This run uses the ASAP7 PDK with modified .lib files. The gates' delay, capacitance and power values were changed, so the results differ from those of the original ASAP7. The other PDK files (.lef, .gds, wire RC) are unchanged.

===== config.mk =====
export PLATFORM = asap7
export DESIGN_NAME = set_assoc_back_cache
export DESIGN_NICKNAME = d
export VERILOG_FILES = /design/src/rtl/cache_pkg.sv /design/src/rtl/cache_lru_tracker.sv /design/src/rtl/set_assoc_back_cache.sv
export SDC_FILE = /design/constraint.sdc
export NUM_CORES = 2
export LEC_CHECK = 0
export BC_NLDM_LIB_FILES = /design/modified/asap7sc7p5t_AO_RVT_FF_nldm_211120.lib /design/modified/asap7sc7p5t_INVBUF_RVT_FF_nldm_220122.lib /design/modified/asap7sc7p5t_OA_RVT_FF_nldm_211120.lib /design/modified/asap7sc7p5t_SIMPLE_RVT_FF_nldm_211120.lib /design/modified/asap7sc7p5t_SEQ_RVT_FF_nldm_220123.lib
export BUFFER_PORTS_ARGS = -buffer_cell BUFx4_ASAP7_75t_R
export CELL_PAD_IN_SITES_DETAIL_PLACEMENT = 2
export CELL_PAD_IN_SITES_GLOBAL_PLACEMENT = 2
export CORE_ASPECT_RATIO = 1.4
export CORE_MARGIN = 0.75
export CORE_UTILIZATION = 44
export CORNER = BC
export DETAILED_ROUTE_END_ITERATION = 10
export GPL_TIMING_DRIVEN = 0
export PLACE_DENSITY = 0.9
export SKIP_CTS_REPAIR_TIMING = 1
export SYNTH_ARGS = -nofsm -noshare
export SYNTH_HDL_FRONTEND = slang
export SYNTH_SLANG_ARGS = --single-unit

===== constraint.sdc =====
# times in ps, capacitances in fF
create_clock -name clock -period 560 [get_ports clock]
set_input_delay 56 -clock clock [delete_from_list [all_inputs] [get_ports clock]]
set_output_delay 56 -clock clock [all_outputs]
set_load 2 [all_outputs]

===== src/rtl/cache_pkg.sv =====
// Shared types and width helpers for the set-associative write-back cache.
package cache_pkg;

    typedef enum logic [1:0] {
        IDLE      = 2'd0,
        WRITEBACK = 2'd1,
        REFILL    = 2'd2,
        RESPOND   = 2'd3
    } state_e;

    // Tag storage is sized for the widest supported address; unused upper
    // bits stay zero and are trimmed by synthesis.
    localparam int TAG_MAX_W = 32;

    typedef struct packed {
        logic                 valid;
        logic                 dirty;
        logic [TAG_MAX_W-1:0] tag;
    } line_meta_t;

    // Widths are clamped to 1 so single-word blocks, single sets or a
    // single way never produce zero-width vectors.
    function automatic int off_w(input int words_per_block);
        return (words_per_block > 1) ? $clog2(words_per_block) : 1;
    endfunction

    function automatic int idx_w(input int sets);
        return (sets > 1) ? $clog2(sets) : 1;
    endfunction

    function automatic int way_w(input int ways);
        return (ways > 1) ? $clog2(ways) : 1;
    endfunction

    function automatic int tag_w(input int addr_w, input int words_per_block, input int sets);
        return addr_w - 2 - $clog2(words_per_block) - $clog2(sets);
    endfunction

endpackage


===== src/rtl/cache_lru_tracker.sv =====
// True-LRU bookkeeping per set using per-way age counters (0 = most recent).
// Reset clears all ages; ties are resolved as ways get filled, and while ties
// exist the cache picks invalid ways first anyway.
module cache_lru_tracker
    import cache_pkg::*;
#(
    parameter int SETS = 2,
    parameter int WAYS = 2
) (
    input  logic                   clock,
    input  logic                   reset_n,
    input  logic                   access_en,
    input  logic [idx_w(SETS)-1:0] access_set,
    input  logic [way_w(WAYS)-1:0] access_way,
    input  logic [idx_w(SETS)-1:0] query_set,
    output logic [way_w(WAYS)-1:0] victim_way
);

    localparam int WAY_W = way_w(WAYS);
    localparam logic [WAY_W-1:0] AGE_MAX = WAY_W'(WAYS - 1);

    logic [WAY_W-1:0] age [SETS][WAYS];

    // Accessed way becomes youngest; ways not older than it age by one.
    always_ff @(posedge clock or negedge reset_n) begin
        if (!reset_n) begin
            for (int s = 0; s < SETS; s++)
                for (int w = 0; w < WAYS; w++)
                    age[s][w] <= '0;
        end else if (access_en) begin
            for (int w = 0; w < WAYS; w++) begin
                if (WAY_W'(w) == access_way)
                    age[access_set][w] <= '0;
                else if (age[access_set][w] <= age[access_set][access_way] &&
                         age[access_set][w] != AGE_MAX)
                    age[access_set][w] <= age[access_set][w] + 1'b1;
            end
        end
    end

    // Victim is the oldest way of the queried set, lowest index on a tie.
    always_comb begin
        logic [WAY_W-1:0] best_age;
        victim_way = '0;
        best_age   = age[query_set][0];
        for (int w = 1; w < WAYS; w++) begin
            if (age[query_set][w] > best_age) begin
                best_age   = age[query_set][w];
                victim_way = WAY_W'(w);
            end
        end
    end

endmodule


===== src/rtl/set_assoc_back_cache.sv =====
// N-way set-associative write-back, write-allocate cache with LRU replacement.
// Memory traffic moves one word per done pulse. Optional macro CACHE_STATS_EN
// builds saturating hit/miss counters; otherwise both counter ports read 0.
//
// state     | meaning
// IDLE      | wait for cpu_req, look up tag, serve hits directly
// WRITEBACK | copy dirty victim line to memory, word 0 upward
// REFILL    | fetch requested block, then perform pending access
// RESPOND   | cpu_ack pulse (suppressed if cpu_req was dropped)
module set_assoc_back_cache
    import cache_pkg::*;
#(
    parameter int ADDR_W          = 10,
    parameter int DATA_W          = 32,
    parameter int WORDS_PER_BLOCK = 4,
    parameter int SETS            = 2,
    parameter int WAYS            = 2
) (
    input  logic              clock,
    input  logic              reset_n,
    input  logic              cpu_req,
    input  logic              read_write_cache,
    input  logic [ADDR_W-1:0] address_cache,
    input  logic [DATA_W-1:0] write_data_cache,
    output logic [DATA_W-1:0] read_data_cache,
    output logic              cpu_ack,
    output logic              hit_miss,
    output logic              read_write_mem,
    output logic              mem_req,
    output logic [ADDR_W-1:0] address_mem,
    output logic [DATA_W-1:0] write_data_mem,
    input  logic [DATA_W-1:0] read_data_mem,
    input  logic              done,
    output logic [15:0]       hit_count,
    output logic [15:0]       miss_count
);

    localparam int OFF_W = off_w(WORDS_PER_BLOCK);
    localparam int IDX_W = idx_w(SETS);
    localparam int WAY_W = way_w(WAYS);
    localparam int TAG_W = tag_w(ADDR_W, WORDS_PER_BLOCK, SETS);

    function automatic logic [OFF_W-1:0] addr_off(input logic [ADDR_W-1:0] a);
        return OFF_W'(32'(a >> 2) % 32'(WORDS_PER_BLOCK));
    endfunction

    function automatic logic [IDX_W-1:0] addr_idx(input logic [ADDR_W-1:0] a);
        return IDX_W'((32'(a >> 2) / 32'(WORDS_PER_BLOCK)) % 32'(SETS));
    endfunction

    function automatic logic [TAG_W-1:0] addr_tag(input logic [ADDR_W-1:0] a);
        return TAG_W'(32'(a >> 2) / 32'(WORDS_PER_BLOCK * SETS));
    endfunction

    function automatic logic [ADDR_W-1:0] block_addr(input logic [TAG_W-1:0] t,
                                                     input logic [IDX_W-1:0] i,
                                                     input logic [OFF_W-1:0] k);
        return ADDR_W'(((32'(t) * 32'(SETS) + 32'(i)) * 32'(WORDS_PER_BLOCK) + 32'(k)) << 2);
    endfunction

    state_e            state;
    line_meta_t        meta     [SETS][WAYS];
    logic [DATA_W-1:0] data_arr [SETS][WAYS][WORDS_PER_BLOCK];

    logic [ADDR_W-1:0] req_addr;
    logic              req_rw;
    logic [DATA_W-1:0] req_wdata;
    logic              req_live;
    logic [WAY_W-1:0]  tgt_way;
    logic [OFF_W-1:0]  word_k;

    logic [IDX_W-1:0]  lk_idx, rq_idx;
    logic [TAG_W-1:0]  lk_tag, rq_tag;
    logic [OFF_W-1:0]  lk_off, rq_off;
    assign lk_idx = addr_idx(address_cache);
    assign lk_tag = addr_tag(address_cache);
    assign lk_off = addr_off(address_cache);
    assign rq_idx = addr_idx(req_addr);
    assign rq_tag = addr_tag(req_addr);
    assign rq_off = addr_off(req_addr);

    logic             hit, inv_found;
    logic [WAY_W-1:0] hit_way, inv_way, lru_victim, miss_way;

    // Tag lookup for the incoming request: first matching way, first invalid way.
    always_comb begin
        hit       = 1'b0;
        hit_way   = '0;
        inv_found = 1'b0;
        inv_way   = '0;
        for (int w = 0; w < WAYS; w++) begin
            if (!hit && meta[lk_idx][w].valid && meta[lk_idx][w].tag == TAG_MAX_W'(lk_tag)) begin
                hit     = 1'b1;
                hit_way = WAY_W'(w);
            end
            if (!inv_found && !meta[lk_idx][w].valid) begin
                inv_found = 1'b1;
                inv_way   = WAY_W'(w);
            end
        end
    end
    assign miss_way = inv_found ? inv_way : lru_victim;

    // Word being issued: the current one when raising mem_req, the next one on done.
    logic             last_word, word_done;
    logic [OFF_W-1:0] k_sel;
    logic [ADDR_W-1:0] wb_addr, rf_addr;
    assign last_word = (word_k == OFF_W'(WORDS_PER_BLOCK - 1));
    assign word_done = mem_req && done;
    assign k_sel     = word_done ? word_k + 1'b1 : word_k;
    assign wb_addr   = block_addr(meta[rq_idx][tgt_way].tag[TAG_W-1:0], rq_idx, k_sel);
    assign rf_addr   = block_addr(rq_tag, rq_idx, k_sel);

    logic              lru_en, fill_we, cpu_we;
    logic [IDX_W-1:0]  lru_set, cpu_set;
    logic [WAY_W-1:0]  lru_way, cpu_way;
    logic [OFF_W-1:0]  cpu_off;
    logic [DATA_W-1:0] cpu_wdata;

    // Array/LRU update strobes for hits and for the final refill word.
    always_comb begin
        lru_en    = 1'b0;
        lru_set   = lk_idx;
        lru_way   = hit_way;
        fill_we   = 1'b0;
        cpu_we    = 1'b0;
        cpu_set   = lk_idx;
        cpu_way   = hit_way;
        cpu_off   = lk_off;
        cpu_wdata = write_data_cache;
        if (state == IDLE && cpu_req && hit) begin
            lru_en = 1'b1;
            cpu_we = read_write_cache;
        end
        if (state == REFILL && word_done) begin
            fill_we = 1'b1;
            if (last_word) begin
                lru_en    = 1'b1;
                lru_set   = rq_idx;
                lru_way   = tgt_way;
                cpu_we    = req_rw;
                cpu_set   = rq_idx;
                cpu_way   = tgt_way;
                cpu_off   = rq_off;
                cpu_wdata = req_wdata;
            end
        end
    end

    cache_lru_tracker #(.SETS(SETS), .WAYS(WAYS)) u_lru (
        .clock      (clock),
        .reset_n    (reset_n),
        .access_en  (lru_en),
        .access_set (lru_set),
        .access_way (lru_way),
        .query_set  (lk_idx),
        .victim_way (lru_victim)
    );

    // Data storage, not reset; a CPU store lands after the fill word so it wins.
    always_ff @(posedge clock) begin
        if (fill_we) data_arr[rq_idx][tgt_way][word_k] <= read_data_mem;
        if (cpu_we)  data_arr[cpu_set][cpu_way][cpu_off] <= cpu_wdata;
    end

    // Control FSM, metadata and all registered outputs.
    always_ff @(posedge clock or negedge reset_n) begin
        if (!reset_n) begin
            state           <= IDLE;
            for (int s = 0; s < SETS; s++)
                for (int w = 0; w < WAYS; w++)
                    meta[s][w] <= '0;
            req_addr        <= '0;
            req_rw          <= 1'b0;
            req_wdata       <= '0;
            req_live        <= 1'b0;
            tgt_way         <= '0;
            word_k          <= '0;
            cpu_ack         <= 1'b0;
            hit_miss        <= 1'b0;
            read_data_cache <= '0;
            mem_req         <= 1'b0;
            read_write_mem  <= 1'b0;
            address_mem     <= '0;
            write_data_mem  <= '0;
        end else begin
            case (state)
                IDLE: begin
                    if (cpu_req) begin
                        req_addr  <= address_cache;
                        req_rw    <= read_write_cache;
                        req_wdata <= write_data_cache;
                        req_live  <= 1'b1;
                        word_k    <= '0;
                        if (hit) begin
                            if (read_write_cache) meta[lk_idx][hit_way].dirty <= 1'b1;
                            else read_data_cache <= data_arr[lk_idx][hit_way][lk_off];
                            cpu_ack  <= 1'b1;
                            hit_miss <= 1'b1;
                            state    <= RESPOND;
                        end else begin
                            tgt_way <= miss_way;
                            if (meta[lk_idx][miss_way].valid && meta[lk_idx][miss_way].dirty)
                                state <= WRITEBACK;
                            else
                                state <= REFILL;
                        end
                    end
                end
                WRITEBACK: begin
                    if (!cpu_req) req_live <= 1'b0;
                    if (!mem_req) begin
                        mem_req        <= 1'b1;
                        read_write_mem <= 1'b1;
                        address_mem    <= wb_addr;
                        write_data_mem <= data_arr[rq_idx][tgt_way][k_sel];
                    end else if (done) begin
                        if (last_word) begin
                            mem_req <= 1'b0;
                            word_k  <= '0;
                            state   <= REFILL;
                        end else begin
                            word_k         <= k_sel;
                            address_mem    <= wb_addr;
                            write_data_mem <= data_arr[rq_idx][tgt_way][k_sel];
                        end
                    end
                end
                REFILL: begin
                    if (!cpu_req) req_live <= 1'b0;
                    if (!mem_req) begin
                        mem_req        <= 1'b1;
                        read_write_mem <= 1'b0;
                        address_mem    <= rf_addr;
                        write_data_mem <= '0;
                    end else if (done) begin
                        if (last_word) begin
                            mem_req                 <= 1'b0;
                            meta[rq_idx][tgt_way]   <= '{valid: 1'b1, dirty: req_rw,
                                                         tag: TAG_MAX_W'(rq_tag)};
                            if (!req_rw)
                                read_data_cache <= (rq_off == word_k) ? read_data_mem
                                                                      : data_arr[rq_idx][tgt_way][rq_off];
                            cpu_ack  <= req_live && cpu_req;
                            hit_miss <= 1'b0;
                            state    <= RESPOND;
                        end else begin
                            word_k      <= k_sel;
                            address_mem <= rf_addr;
                        end
                    end
                end
                RESPOND: begin
                    cpu_ack  <= 1'b0;
                    hit_miss <= 1'b0;
                    req_live <= 1'b0;
                    state    <= IDLE;
                end
                default: state <= IDLE;
            endcase
        end
    end

`ifdef CACHE_STATS_EN
    // Saturating statistics, counted on each acknowledged access.
    always_ff @(posedge clock or negedge reset_n) begin
        if (!reset_n) begin
            hit_count  <= '0;
            miss_count <= '0;
        end else if (cpu_ack) begin
            if (hit_miss && hit_count != 16'hFFFF)
                hit_count <= hit_count + 1'b1;
            if (!hit_miss && miss_count != 16'hFFFF)
                miss_count <= miss_count + 1'b1;
        end
    end
`else
    assign hit_count  = '0;
    assign miss_count = '0;
`endif

endmodule


===== asap7_excerpts/config.mk =====
# Some lines of asap7/config.mk
# A value set with ?= is a default, which the design's own settings replace.
export DONT_USE_CELLS          = *x1p*_ASAP7* *xp*_ASAP7*
export DONT_USE_CELLS          += SDF* ICG*
export MIN_ROUTING_LAYER       ?= M2
export MIN_CLK_ROUTING_LAYER   ?= M4
export MAX_ROUTING_LAYER       ?= M7

===== asap7_excerpts/tech.lef =====
# Some lines of asap7/lef/asap7_tech_1x_201209.lef
LAYER M1
  TYPE ROUTING ;
  DIRECTION VERTICAL ;
  PITCH 0.036 ;
  WIDTH 0.018 ;
END M1
LAYER M2
  TYPE ROUTING ;
  DIRECTION HORIZONTAL ;
  WIDTH 0.018 ;
  PITCH 0.045 0.036 ;
END M2
LAYER M3
  TYPE ROUTING ;
  DIRECTION VERTICAL ;
  PITCH 0.036 ;
  WIDTH 0.018 ;
END M3
LAYER M4
  TYPE ROUTING ;
  DIRECTION HORIZONTAL ;
  PITCH 0.048 ;
  WIDTH 0.024 ;
END M4
LAYER M5
  TYPE ROUTING ;
  DIRECTION VERTICAL ;
  PITCH 0.048 ;
  WIDTH 0.024 ;
END M5
LAYER M6
  TYPE ROUTING ;
  DIRECTION HORIZONTAL ;
  PITCH 0.064 ;
  WIDTH 0.032 ;
END M6
LAYER M7
  TYPE ROUTING ;
  DIRECTION VERTICAL ;
  PITCH 0.064 ;
  WIDTH 0.032 ;
  TYPE ROUTING ;
  DIRECTION VERTICAL ;
END M7
# Some lines of asap7/lef/asap7sc7p5t_28_R_1x_220121a.lef
SITE asap7sc7p5t
  CLASS CORE ;
  SIZE 0.054 BY 0.270 ;
END asap7sc7p5t

===== asap7_excerpts/setRC.tcl =====
# Some lines of asap7/setRC.tcl
# kohm/um and fF/um, for estimates until the routed wires are extracted.
set_layer_rc -layer M2 -resistance 4.62311E-02 -capacitance 1.84542E-01
set_layer_rc -layer M3 -resistance 3.63251E-02 -capacitance 1.53955E-01
set_layer_rc -layer M4 -resistance 2.03083E-02 -capacitance 1.89434E-01
set_layer_rc -layer M5 -resistance 1.93005E-02 -capacitance 1.71593E-01
set_layer_rc -layer M6 -resistance 1.18619E-02 -capacitance 1.76146E-01
set_layer_rc -layer M7 -resistance 1.25311E-02 -capacitance 1.47030E-01
set_wire_rc -signal -resistance 3.23151E-02 -capacitance 1.73323E-01
set_wire_rc -clock -resistance 5.13971E-02 -capacitance 1.44549E-01

===== asap7_excerpts/modified/cells.lib =====
/* Modified .lib (not the original ASAP7 values) */
/* An excerpt, not the whole library; the values are the modified ones that the flow read. Cells:
   for some kinds of gate, the type with the most instances after synthesis. Some cells of the worst
   setup path after layout are included. Some of that path's arcs have their delay table, with only
   the index points near the path's slews and loads. Where several tables fit an arc's edges, the
   slowest sets its delay; tables that set no delay on this path are left out. Further tables are
   examples, with their first few index points only. All files have the units and conditions of the
   first. Other cells, attributes and tables are omitted. */
/* /design/modified/asap7sc7p5t_AO_RVT_FF_nldm_211120.lib (modified) */
library (asap7sc7p5t_AO_RVT_FF_nldm_211120) {
  delay_model : table_lookup;
  capacitive_load_unit (1,ff);
  leakage_power_unit : "1pW";
  time_unit : "1ps";
  voltage_unit : "1V";
  input_threshold_pct_fall : 50;
  input_threshold_pct_rise : 50;
  nom_voltage : 0.77;
  output_threshold_pct_fall : 50;
  output_threshold_pct_rise : 50;
  slew_lower_threshold_pct_fall : 10;
  slew_lower_threshold_pct_rise : 10;
  slew_upper_threshold_pct_fall : 90;
  slew_upper_threshold_pct_rise : 90;
  lu_table_template (delay_template_7x7_x1) {
    variable_1 : input_net_transition;
    variable_2 : total_output_net_capacitance;
  }
  power_lut_template (power_template_7x7_x1) {
    variable_1 : input_transition_time;
    variable_2 : total_output_net_capacitance;
  }
  cell (AO21x1_ASAP7_75t_R) {
    area : 0.08748;
    leakage_power () {
      value : 193.556;
    }
    pin (Y) {
      direction : output;
      function : "(A1 * A2) + (B)";
      timing () {
        related_pin : "B";
        timing_sense : positive_unate;
        timing_type : combinational;
        when : "(!A1 * A2)";
        cell_fall (delay_template_7x7_x1) {
          index_1 ("10, 20, 40");
          index_2 ("0.72, 1.44");
          values ( \
            "10.1434, 11.5198", \
            "11.4593, 12.8493", \
            "13.4911, 14.9343" \
          );
        }
      }
      internal_power () {
        related_pin : "B";
        when : "(!A1 * !A2)";
        rise_power (power_template_7x7_x1) {
          index_1 ("5, 10, 20");
          index_2 ("0.72, 1.44");
          values ( \
            "0.0934222, 0.0978173", \
            "0.0889365, 0.092553", \
            "0.08631, 0.0895883" \
          );
        }
      }
    }
    pin (A1) {
      direction : input;
      capacitance : 0.551807;
    }
    pin (A2) {
      direction : input;
      capacitance : 0.564414;
    }
    pin (B) {
      direction : input;
      capacitance : 0.564672;
    }
  }
}
/* /design/modified/asap7sc7p5t_INVBUF_RVT_FF_nldm_220122.lib (modified) */
library (asap7sc7p5t_INVBUF_RVT_FF_nldm_211120) {
  lu_table_template (delay_template_7x7_x1) {
    variable_1 : input_net_transition;
    variable_2 : total_output_net_capacitance;
  }
  cell (BUFx2_ASAP7_75t_R) {
    area : 0.0729;
    leakage_power () {
      value : 172.218;
    }
    pin (Y) {
      direction : output;
      function : "A";
      timing () {
        related_pin : "A";
        timing_sense : positive_unate;
        timing_type : combinational;
        cell_rise (delay_template_7x7_x1) {
          index_1 ("20, 40, 80, 160");
          index_2 ("11.52, 23.04, 46.08");
          values ( \
            "35.9385, 53.4893, 88.4319", \
            "40.3905, 57.949, 92.8861", \
            "46.0894, 63.7546, 98.722", \
            "53.5609, 71.1092, 105.821" \
          );
        }
      }
    }
    pin (A) {
      direction : input;
      capacitance : 0.478945;
    }
  }
  cell (INVx1_ASAP7_75t_R) {
    area : 0.04374;
    leakage_power () {
      value : 73.0603;
    }
    pin (Y) {
      direction : output;
      function : "!A";
      timing () {
        related_pin : "A";
        timing_sense : negative_unate;
        timing_type : combinational;
        cell_rise (delay_template_7x7_x1) {
          index_1 ("5, 10, 20");
          index_2 ("0.72, 1.44, 2.88");
          values ( \
            "3.4492, 4.76071, 7.32886", \
            "4.43076, 5.87751, 8.43409", \
            "5.81985, 7.74158, 10.7698" \
          );
        }
      }
    }
    pin (A) {
      direction : input;
      capacitance : 0.635856;
    }
  }
}
/* /design/modified/asap7sc7p5t_OA_RVT_FF_nldm_211120.lib (modified) */
library (asap7sc7p5t_OA_RVT_FF_nldm_211120) {
  lu_table_template (delay_template_7x7_x1) {
    variable_1 : input_net_transition;
    variable_2 : total_output_net_capacitance;
  }
  cell (OA211x2_ASAP7_75t_R) {
    area : 0.11664;
    leakage_power () {
      value : 172.496;
    }
    pin (Y) {
      direction : output;
      function : "(A1 * B * C) + (A2 * B * C)";
    }
    pin (A1) {
      direction : input;
      capacitance : 0.541166;
    }
    pin (A2) {
      direction : input;
      capacitance : 0.570419;
    }
    pin (B) {
      direction : input;
      capacitance : 0.437017;
    }
    pin (C) {
      direction : input;
      capacitance : 0.447261;
    }
  }
  cell (OA21x2_ASAP7_75t_R) {
    area : 0.10206;
    pin (Y) {
      direction : output;
      function : "(A1 * B) + (A2 * B)";
      timing () {
        related_pin : "B";
        timing_sense : positive_unate;
        timing_type : combinational;
        when : "(A1 * !A2)";
        cell_rise (delay_template_7x7_x1) {
          index_1 ("10, 20");
          index_2 ("1.44, 2.88");
          values ( \
            "15.2534, 17.5223", \
            "16.8491, 19.1148" \
          );
        }
      }
    }
    pin (A1) {
      direction : input;
      capacitance : 0.618357;
    }
    pin (A2) {
      direction : input;
      capacitance : 0.64849;
    }
    pin (B) {
      direction : input;
      capacitance : 0.636321;
    }
  }
}
/* /design/modified/asap7sc7p5t_SIMPLE_RVT_FF_nldm_211120.lib (modified) */
library (asap7sc7p5t_SIMPLE_RVT_FF_nldm_250407) {
  lu_table_template (delay_template_7x7) {
    variable_1 : input_net_transition;
    variable_2 : total_output_net_capacitance;
  }
  power_lut_template (power_template_7x7) {
    variable_1 : input_transition_time;
    variable_2 : total_output_net_capacitance;
  }
  cell (AND2x2_ASAP7_75t_R) {
    area : 0.08748;
    cell_leakage_power : 124.29;
    leakage_power () {
      value : 124.29;
    }
    pin (Y) {
      direction : output;
      function : "(A * B)";
      timing () {
        related_pin : "A";
        timing_sense : positive_unate;
        timing_type : combinational;
        cell_rise (delay_template_7x7) {
          index_1 ("5, 10, 20");
          index_2 ("1.44, 2.88");
          values ( \
            "14.5132, 16.9983", \
            "15.4819, 17.9646", \
            "17.2108, 19.7066" \
          );
        }
      }
    }
    pin (A) {
      direction : input;
      capacitance : 0.582493;
    }
    pin (B) {
      direction : input;
      capacitance : 0.594321;
    }
  }
  cell (MAJx2_ASAP7_75t_R) {
    area : 0.13122;
    cell_leakage_power : 329.634;
    leakage_power () {
      value : 329.634;
    }
    pin (Y) {
      direction : output;
      function : "(A * B) + (A * C) + (B * C)";
      timing () {
        related_pin : "A";
        timing_sense : positive_unate;
        timing_type : combinational;
        cell_rise (delay_template_7x7) {
          index_1 ("5, 10, 20");
          index_2 ("1.44, 2.88, 5.76");
          values ( \
            "16.7458, 19.3366, 23.7687", \
            "18.2012, 20.788, 25.2093", \
            "21.0802, 23.6593, 28.0703" \
          );
        }
      }
    }
    pin (A) {
      direction : input;
      capacitance : 0.7393;
    }
    pin (B) {
      direction : input;
      capacitance : 1.40078;
    }
    pin (C) {
      direction : input;
      capacitance : 1.20631;
    }
  }
  cell (NAND2x1_ASAP7_75t_R) {
    area : 0.08748;
    cell_leakage_power : 151.887;
    leakage_power () {
      value : 151.887;
    }
    pin (Y) {
      direction : output;
      function : "(!A) + (!B)";
      timing () {
        related_pin : "B";
        timing_sense : negative_unate;
        timing_type : combinational;
        cell_rise (delay_template_7x7) {
          index_1 ("5, 10, 20, 40, 80, 160");
          index_2 ("0.72, 1.44, 2.88, 5.76, 11.52, 23.04");
          values ( \
            "4.92139, 6.56655, 9.69899, 15.7705, 27.7606, 51.6376", \
            "6.16506, 7.83395, 10.9733, 17.0873, 29.1158, 53.0314", \
            "7.9365, 10.1436, 13.6392, 19.7645, 31.8366, 55.7786", \
            "10.5305, 13.4221, 18.0111, 25.1903, 37.3298, 61.3132", \
            "14.4172, 18.2247, 24.2405, 33.7437, 48.2444, 72.4712", \
            "20.4236, 25.3223, 33.3339, 45.8407, 64.9995, 94.3742" \
          );
        }
      }
      internal_power () {
        related_pin : "B";
        rise_power (power_template_7x7) {
          index_1 ("5, 10, 20");
          index_2 ("0.72, 1.44, 2.88");
          values ( \
            "0.199424, 0.218035, 0.235063", \
            "0.181886, 0.198033, 0.216814", \
            "0.175686, 0.185346, 0.198305" \
          );
        }
      }
    }
    pin (A) {
      direction : input;
      capacitance : 0.981872;
    }
    pin (B) {
      direction : input;
      capacitance : 0.9833;
    }
  }
  cell (NOR2x1_ASAP7_75t_R) {
    area : 0.08748;
    cell_leakage_power : 127.068;
    leakage_power () {
      value : 127.068;
    }
    pin (Y) {
      direction : output;
      function : "(!A * !B)";
      timing () {
        related_pin : "B";
        timing_sense : negative_unate;
        timing_type : combinational;
        cell_fall (delay_template_7x7) {
          index_1 ("20, 40, 80, 160, 320");
          index_2 ("0.72, 1.44, 2.88, 5.76, 11.52, 23.04");
          values ( \
            "9.69132, 12.5692, 17.1713, 24.7624, 39.5579, 68.9656", \
            "12.2278, 15.9686, 22.0081, 31.4095, 46.6183, 76.0465", \
            "15.5834, 20.505, 28.4445, 40.8997, 59.9037, 90.3106", \
            "20.0753, 26.5639, 36.937, 53.2729, 78.4548, 116.756", \
            "25.8927, 34.5522, 48.2255, 69.8113, 102.915, 153.718" \
          );
        }
      }
    }
    pin (A) {
      direction : input;
      capacitance : 1.15481;
    }
    pin (B) {
      direction : input;
      capacitance : 1.17044;
    }
  }
  cell (OR3x1_ASAP7_75t_R) {
    area : 0.08748;
    cell_leakage_power : 117.219;
    leakage_power () {
      value : 117.219;
    }
    pin (Y) {
      direction : output;
      function : "(A) + (B) + (C)";
      timing () {
        related_pin : "A";
        timing_sense : positive_unate;
        timing_type : combinational;
        cell_rise (delay_template_7x7) {
          index_1 ("5, 10");
          index_2 ("0.72, 1.44");
          values ( \
            "11.6831, 14.1173", \
            "13.3289, 15.7662" \
          );
        }
      }
    }
    pin (A) {
      direction : input;
      capacitance : 0.640621;
    }
    pin (B) {
      direction : input;
      capacitance : 0.600923;
    }
    pin (C) {
      direction : input;
      capacitance : 0.633343;
    }
  }
  cell (TIEHIx1_ASAP7_75t_R) {
    area : 0.04374;
    cell_leakage_power : 1.17619;
    leakage_power () {
      value : 1.17619;
    }
    pin (H) {
      direction : output;
      function : "1";
    }
  }
  cell (XOR2x2_ASAP7_75t_R) {
    area : 0.16038;
    cell_leakage_power : 205.036;
    leakage_power () {
      value : 205.036;
    }
    pin (Y) {
      direction : output;
      function : "(A * !B) + (!A * B)";
      timing () {
        related_pin : "A";
        timing_sense : non_unate;
        timing_type : combinational;
        cell_rise (delay_template_7x7) {
          index_1 ("5, 10");
          index_2 ("1.44, 2.88, 5.76");
          values ( \
            "27.9304, 31.0563, 36.3775", \
            "29.7045, 32.8354, 38.1556" \
          );
        }
      }
    }
    pin (A) {
      direction : input;
      capacitance : 0.995826;
    }
    pin (B) {
      direction : input;
      capacitance : 1.08174;
    }
  }
}
/* /design/modified/asap7sc7p5t_SEQ_RVT_FF_nldm_220123.lib (modified) */
library (asap7sc7p5t_SEQ_RVT_FF_nldm_220123) {
  lu_table_template (delay_template_7x7) {
    variable_1 : input_net_transition;
    variable_2 : total_output_net_capacitance;
  }
  power_lut_template (passive_power_template_7x1) {
    variable_1 : input_transition_time;
  }
  cell (DFFASRHQNx1_ASAP7_75t_R) {
    area : 0.37908;
    pin (QN) {
      direction : output;
      function : "IQN";
      timing () {
        related_pin : "CLK";
        timing_sense : non_unate;
        timing_type : rising_edge;
        cell_rise (delay_template_7x7) {
          index_1 ("5, 10, 20");
          index_2 ("0.72, 1.44, 2.88, 5.76");
          values ( \
            "42.8549, 46.9519, 53.7143, 64.9407", \
            "44.6124, 48.7212, 55.4867, 66.7109", \
            "47.7535, 51.8627, 58.6277, 69.8553" \
          );
        }
      }
    }
    pin (CLK) {
      direction : input;
      capacitance : 0.417616;
    }
    pin (D) {
      direction : input;
      capacitance : 0.517446;
    }
    pin (RESETN) {
      direction : input;
      capacitance : 0.666414;
    }
    pin (SETN) {
      direction : input;
      capacitance : 0.966502;
    }
    ff (IQN,IQNN) {
      clear : "!SETN";
      clocked_on : "CLK";
      next_state : "!D";
      preset : "!RESETN";
    }
  }
  cell (DFFHQNx1_ASAP7_75t_R) {
    area : 0.2916;
    leakage_power () {
      value : 268.242;
    }
    pin (QN) {
      direction : output;
      function : "IQN";
    }
    pin (CLK) {
      direction : input;
      capacitance : 0.433268;
      internal_power () {
        when : "(!D * !QN)";
        fall_power (passive_power_template_7x1) {
          index_1 ("5, 10");
          values ( \
            "0.598549, 0.593718" \
          );
        }
      }
    }
    pin (D) {
      direction : input;
      capacitance : 0.51572;
    }
    ff (IQN,IQNN) {
      clocked_on : "CLK";
      next_state : "!D";
    }
  }
}

The following results are with the modified .lib, not the original.
Word-level counts from Yosys, hierarchy flattened:

Memory sizes are Yosys's and may differ from the RTL's.
Index checks and enable logic that the tools add are counted.
Widths: inputs -> output; s select.

* input bits: 79
* bits in latches: 0
* memories: 1
* output and inout bits: 110
* bits in writable memories: 512
* word-level logic and storage cells: 303
* ROM bits: 0
* bits in registers: 267

Memories
* data_arr: words 2, width 256, rd ports 2, clocked after memory_dff 0, wr ports 2, RTL line set_assoc_back_cache.sv:63 `logic [DATA_W-1:0] data_arr [SETS][WAYS][WORDS_PER_BLOCK];`

* reductions and logical operators: 39
* $lt $le $gt $ge: 23
* multiply operators: 0
* shift-type cells: 0
* muxes and demuxes: 158
* bitwise operators: 19
* equality and inequality tests: 26
* $add $sub $neg: 7
* div/mod/pow operators: 0

Operator list (number)
* $mux 128: 8
* $mux 136: 6
* $mux 32: 22
* $mux 256: 2
* $mux 68: 5
* $bwmux 136: 2
* $pmux 136 s2: 1
* $demux 128 s1: 2
* $bmux 32 s2: 3
* $demux 68 s1: 2
* $mux 34: 4
* $demux 32 s2: 2
* $pmux 32 s2: 2
* $mux 39: 3
* $demux 34 s1: 2
* $eq 32x5->1: 2
* $mux 10: 6
* $mux 2: 26
* $mux 1: 40
* $mux 33: 1
* $ne 2x2->1 const B: 15
* $reduce_and 7->1: 3
* $logic_and 1x1->1: 20
* $mux 4: 5
* 38 further kinds: 88

Depth between registers and ports, before layout:

* depth after elaboration: 25
* mapped depth: 15
* depth with buffers taken out: 9

Hierarchy:

From an unflattened synthesis, not the netlist that was laid out.

* cells, all modules: 5495
* area, all modules: 668.945 µm²

By module, submodules not included
* set_assoc_back_cache: cells each 5475, area each 666.189 µm², instances 1, seq. area each 206.540 µm²
* cache_lru_tracker: cells each 20, area each 2.756 µm², instances 1, seq. area each 1.516 µm²

Worst setup path after synthesis:

Ideal clock, no wire load.

* path kind: input port to flip-flop
* start: input port address_cache[4]
* end: memory data_arr[1][10] (netlist name)
* path buffers: 4
* required time: 542.7 ps
* library setup time: 17.3 ps
* stages: 13
* data arrival time: 300.3 ps
* path slack: 242.3 ps
* path through: BUFx6f > AND2x2 > AO21x1 > XOR2x2 > AND5x1 > AO21x1 > BUFx3 > AOI21x1 > OR5x1 > BUFx3 > BUFx6f > NAND2x1 > OA21x2

RTL lines
* from (decl): RTL line set_assoc_back_cache.sv:23 `input logic [ADDR_W-1:0] address_cache,`
* to (decl): RTL line set_assoc_back_cache.sv:63

Use of the excerpt's cells after synthesis:

Instances and area
* NAND2x1: number 859, area 75.145 µm²
* AO21x1: number 783, area 68.497 µm²
* INVx1: number 648, area 28.344 µm²
* BUFx2: number 552, area 40.241 µm²
* OA211x2: number 525, area 61.236 µm²
* DFFHQNx1: number 512, area 149.299 µm²
* OA21x2: number 473, area 48.274 µm²
* NOR2x1: number 399, area 34.905 µm²
* DFFASRHQNx1: number 155, area 58.757 µm²
* OR3x1: number 129, area 11.285 µm²
* AND2x2: number 81, area 7.086 µm²
* XOR2x2: number 6, area 0.962 µm²
* MAJx2: number 1, area 0.131 µm²
* TIEHIx1: number 1, area 0.044 µm²
* types not in the excerpt (27): number 635, area 73.833 µm²
* all cells: number 5759, area 658.039 µm²

Worst setup path after layout, arc by arc:

With extracted wires. A load is pins plus wire; the timer also models wire resistance, so a delay can differ from the table's value at that load.

* path kind: flip-flop to flip-flop
* clock arrival at the launching flip-flop: 80.5 ps

Arcs
* DFFASRHQNx1: pins CLK->QN, edge in and out rise->rise, input wire delay 0.0 ps, input slew 15.0 ps, fanout 2, load capacitance 1.78 fF, arc delay 51.8 ps
* BUFx2: pins A->Y, edge in and out rise->rise, input wire delay 0.3 ps, input slew 24.1 ps, fanout 10, load capacitance 13.14 fF, arc delay 37.0 ps
* BUFx2: pins A->Y, edge in and out rise->rise, input wire delay 2.3 ps, input slew 52.5 ps, fanout 10, load capacitance 13.26 fF, arc delay 43.8 ps
* BUFx2: pins A->Y, edge in and out rise->rise, input wire delay 1.1 ps, input slew 52.1 ps, fanout 10, load capacitance 13.38 fF, arc delay 43.9 ps
* NOR2x1: pins B->Y, edge in and out rise->fall, input wire delay 2.9 ps, input slew 52.9 ps, fanout 9, load capacitance 14.53 fF, arc delay 56.9 ps
* NAND2x1: pins B->Y, edge in and out fall->rise, input wire delay 3.1 ps, input slew 93.1 ps, fanout 9, load capacitance 8.20 fF, arc delay 41.2 ps
* BUFx2: pins A->Y, edge in and out rise->rise, input wire delay 1.3 ps, input slew 57.0 ps, fanout 10, load capacitance 19.99 fF, arc delay 51.8 ps
* NOR2x1: pins B->Y, edge in and out rise->fall, input wire delay 10.1 ps, input slew 83.3 ps, fanout 1, load capacitance 0.74 fF, arc delay 15.9 ps
* AO21x1: pins B->Y, edge in and out fall->fall, input wire delay 0.1 ps, input slew 19.7 ps, fanout 1, load capacitance 1.24 fF, arc delay 12.3 ps
* NAND2x1: pins B->Y, edge in and out fall->rise, input wire delay 0.2 ps, input slew 6.8 ps, fanout 1, load capacitance 1.14 fF, arc delay 6.3 ps
* OA21x2: pins B->Y, edge in and out rise->rise, input wire delay 0.2 ps, input slew 12.9 ps, fanout 1, load capacitance 0.54 fF, arc delay 14.3 ps

* data arrival time: 477.0 ps
* required time: 628.9 ps
* path slack: 151.9 ps

The following results are with the modified .lib, not the original.
==> metrics.cfg <==
[final_layout]
n_fill_cell = 10380
drive_above_1_share = 0.3215
num_antenna_cells = 0
final_nets = 6237
syn2layout_area_growth_pct = 8.639

[sta]
finalSetupTns_ps = 0
tightest_slew_ps = 167.1
max_freq_mhz = 2450
fin_crit_sh = 0.7288
slew_headroom = 0.4779
setup_viol = 0
fin_crit_ps = 408.1
grt_setup_unrepaired = no
hold_slack_ps = -3.928
final.setup_skew_ps = 12.33
hold_violations = 5
maxSlewViolCount = 0

[setup_path]
crit_type = reg2reg
crit_end = data_arr[1][16]
r2r-start = tgt_way
crit_path_max_fanout = 10
crit_cells = 10
cp_top_family = buffers and inverters
path_cells = BUFx2 -> BUFx2 -> BUFx2 -> NOR2x1 -> NAND2x1 -> BUFx2 -> NOR2x1 -> AO21x1 -> NAND2x1 -> OA21x2
critPathMaxStageDelay_ps = 57
rrSetupSlack_ps = 152
r2r_cells = 10
cp.required_ps = 629
crit_path_start = tgt_way
critical_path.endpoint_type = register
crit_path_top_delay_cell = NOR2x1
r2r-end = data_arr[1][16]
cpMostUsedCell = BUFx2
critPathBufInv = 4
cp-start-kind = register
arrival_ps = 477

[route]
drt-total-wl_mm = 28.72
wl_per_cell_um = 4.346
drtPass1Iterations = 6
vias = 60210
m2_length_mm = 8.470
wl_m3_mm = 14.81
wl_m4_mm = 3.571
final_antenna_net_count = 0
via_per_inst = 9.109
drc = 0
routed.top_layer = M7
first_iter_violations = 1529

[logic_synthesis]
synth_flop_cell = DFFHQNx1
synth_compound_area_frac = 0.3546
ys_async_sr_fraction = 0.2324
synth_comb_area_leader = compound AO/OA/AOI/OAI gates
synth_top_area_frac = 0.2269
synth_xor_area_frac = 0.004808
yosysSeqAreaShare = 0.3162
synth-seq-cells = 667
synth_warnings = 1
synth_fa_ha_area_frac = 0.0001994
yosys.area_share.simple = 0.2063
syn-cell-area_um2 = 658.0
netlist_instances = 5759
ys_top_cells_by_area = DFFHQNx1 23%, NAND2x1 11%, AO21x1 10%, OA211x2 9.3%, DFFASRHQNx1 8.9%
synth_cell_type_count = 41
avgSynthCellArea_um2 = 0.1143
synth_top_area_cell = DFFHQNx1

[floorplan]
dieArea_mm2 = 0.001615
io_pins = 189
coreArea_mm2 = 0.001491
die_h_um = 47.26
die_x_um = 34.18
start_util = 0.4414
rows = 169

[grt]
gr-total-overflow = 0
grt_max_degree = 56
grt_use_total = 0.2046
grt_pass1_vias = 53720
grt_pass1_wl_mm = 38.06

[job]
maxCapViolations = 0

[cts]
cts-root-buf = BUFx16f
cts.sinks = 667
clk_latency_ps = 86
clk_pin_slew_ps = 22
clock_path_buffers = 3
numCtsBuffers = 39
cts_tree = done
cts-htree-levels = 2

[status]
run_status = finished, violations left
violations = hold timing

[power]
p_leak_uw = 0.9023
vdd_ir_drop_max_mv = 6.775
power_uw = 11560
power_density_mw_per_mm2 = 16170

[place]
place.gp.congestion = 0.7297
port_buffers = 115
dp_hpwl_mm = 23.07

[worst_hold_path]
holdCritPathClass = in2reg

-- state kept, by name (all words and copies together), names as in the netlist, 4 cells and up --
register / cells
data_arr: 512
write_data_mem: 32
req_wdata: 32
u_lru.age: 4
read_data_cache: 32
meta: 28
address_mem: 8
req_addr: 8
-- how the worst min path moves through the flow --
stage,start,to,depth (start not counted)
2_1_floorplan,reset_n,address_mem[2],0
3_3_place_gp,u_lru.age[3],u_lru.age[3],1
4_1_cts,write_data_cache[22],req_wdata[22],2
5_1_grt,write_data_cache[17],req_wdata[17],3
6_report,write_data_cache[9],req_wdata[9],3
3_5_place_dp,data_arr[1][117],data_arr[1][117],2
-- power by group --
part	switching, uW	internal, uW	total [uW]
logic	3500	2970	6470
registers	752	2630	3390
clock network	645	1060	1700
-- worst register-to-register path, stage by stage, from the launching register on --
cell	delay [ps]
DFFASRHQNx1	52
BUFx2	37
BUFx2	46
BUFx2	45
NOR2x1	60
NAND2x1	44
BUFx2	53
NOR2x1	26
AO21x1	12
NAND2x1	6
OA21x2	14
-- synth_stat cells (4+ instances only) --
| cell | number |
|---|---|
| AND2x2 | 81 |
| AND3x1 | 47 |
| AND4x1 | 7 |
| AO21x1 | 783 |
| AO221x1 | 6 |
| AO222x2 | 14 |
| AO32x1 | 269 |
| AOI211x1 | 6 |
| AOI21x1 | 93 |
| BUFx2 | 552 |
| BUFx3 | 51 |
| BUFx4f | 4 |
| BUFx6f | 27 |
| DFFASRHQNx1 | 155 |
| DFFHQNx1 | 512 |
| INVx1 | 648 |
| NAND2x1 | 859 |
| NOR2x1 | 399 |
| OA211x2 | 525 |
| OA21x2 | 473 |
| OAI21x1 | 68 |
| OR2x2 | 6 |
| OR3x1 | 129 |
| OR4x1 | 6 |
| OR5x1 | 6 |
| XNOR2x1 | 4 |
| XNOR2x2 | 5 |
| XOR2x1 | 4 |
| XOR2x2 | 6 |
-- metal layers --
| layer | vias up | global-route usage |
|---|---|---|
| M1 | 20210 | - |
| M5 | 46 | 0.07905 |
| M4 | 912 | 0.06252 |
| M7 | - | 0.001063 |
| M6 | 10 | 0.0001557 |
| M2 | 33960 | 0.3910 |
| M3 | 5075 | 0.4566 |
-- cells in the final DEF, fill, tap and decap left out, types with 7 or more instances in the layout --
| cell | n |
|---|---|
| AND3x1 | 47 |
| BUFx2 | 610 |
| AND4x1 | 7 |
| AO32x1 | 269 |
| AOI21x1 | 93 |
| OA21x2 | 473 |
| OAI21x1 | 68 |
| TIEHIx1 | 155 |
| BUFx24 | 36 |
| BUFx3 | 51 |
| AND2x2 | 81 |
| DFFASRHQNx1 | 155 |
| AO21x1 | 783 |
| DFFHQNx1 | 512 |
| INVx1 | 649 |
| AO222x2 | 14 |
| NAND2x1 | 859 |
| NOR2x1 | 399 |
| OR3x1 | 129 |
| BUFx16f | 8 |
| BUFx4f | 9 |
| OA211x2 | 525 |
| BUFx6f | 27 |
| BUFx4 | 115 |
| TIELOx1 | 34 |
-- cell families after synthesis --
kind of cell | count (synthesis)
adders and majority gates | 1
xor gates and xnor gates | 19
DFF | 667
and+or+nand+nor | 1545
AOI/OAI and AO/OA | 2242
other | 2
buffers and inverters | 1283
-- cell type report --
| cell class | count | area [um2] | area share |
|---|---|---|---|
| multi-input cells | 3807 | 372.4 | 0.5209 |
| flip-flops and latches | 667 | 208.1 | 0.2910 |
| plain buffers | 634 | 49.11 | 0.06869 |
| inverters | 649 | 28.40 | 0.03973 |
| clock buffers | 51 | 18.55 | 0.02594 |
| repair buffers | 171 | 16.32 | 0.02282 |
| well taps | 423 | 12.33 | 0.01725 |
| tie cells | 189 | 8.267 | 0.01156 |
| clock inverters | 19 | 1.473 | 0.002060 |
-- stage by stage --
step	setup WS [ps]	hold WS, ps	util	instance area, um2	std cells
2_1_floorplan	242.3	36.39	-	666.2	5946
3_3_place_gp	174.2	40.29	0.4631	690.3	6484
3_5_place_dp	168.5	40.81	0.4635	690.9	6486
4_1_cts	166.1	-23.14	0.4769	711.0	6556
5_1_grt	151.0	-0.07005	0.4796	714.9	6610
6_report	151.9	-3.928	0.4796	714.9	6610
Note: power is estimated with default switching activity, not from simulation.
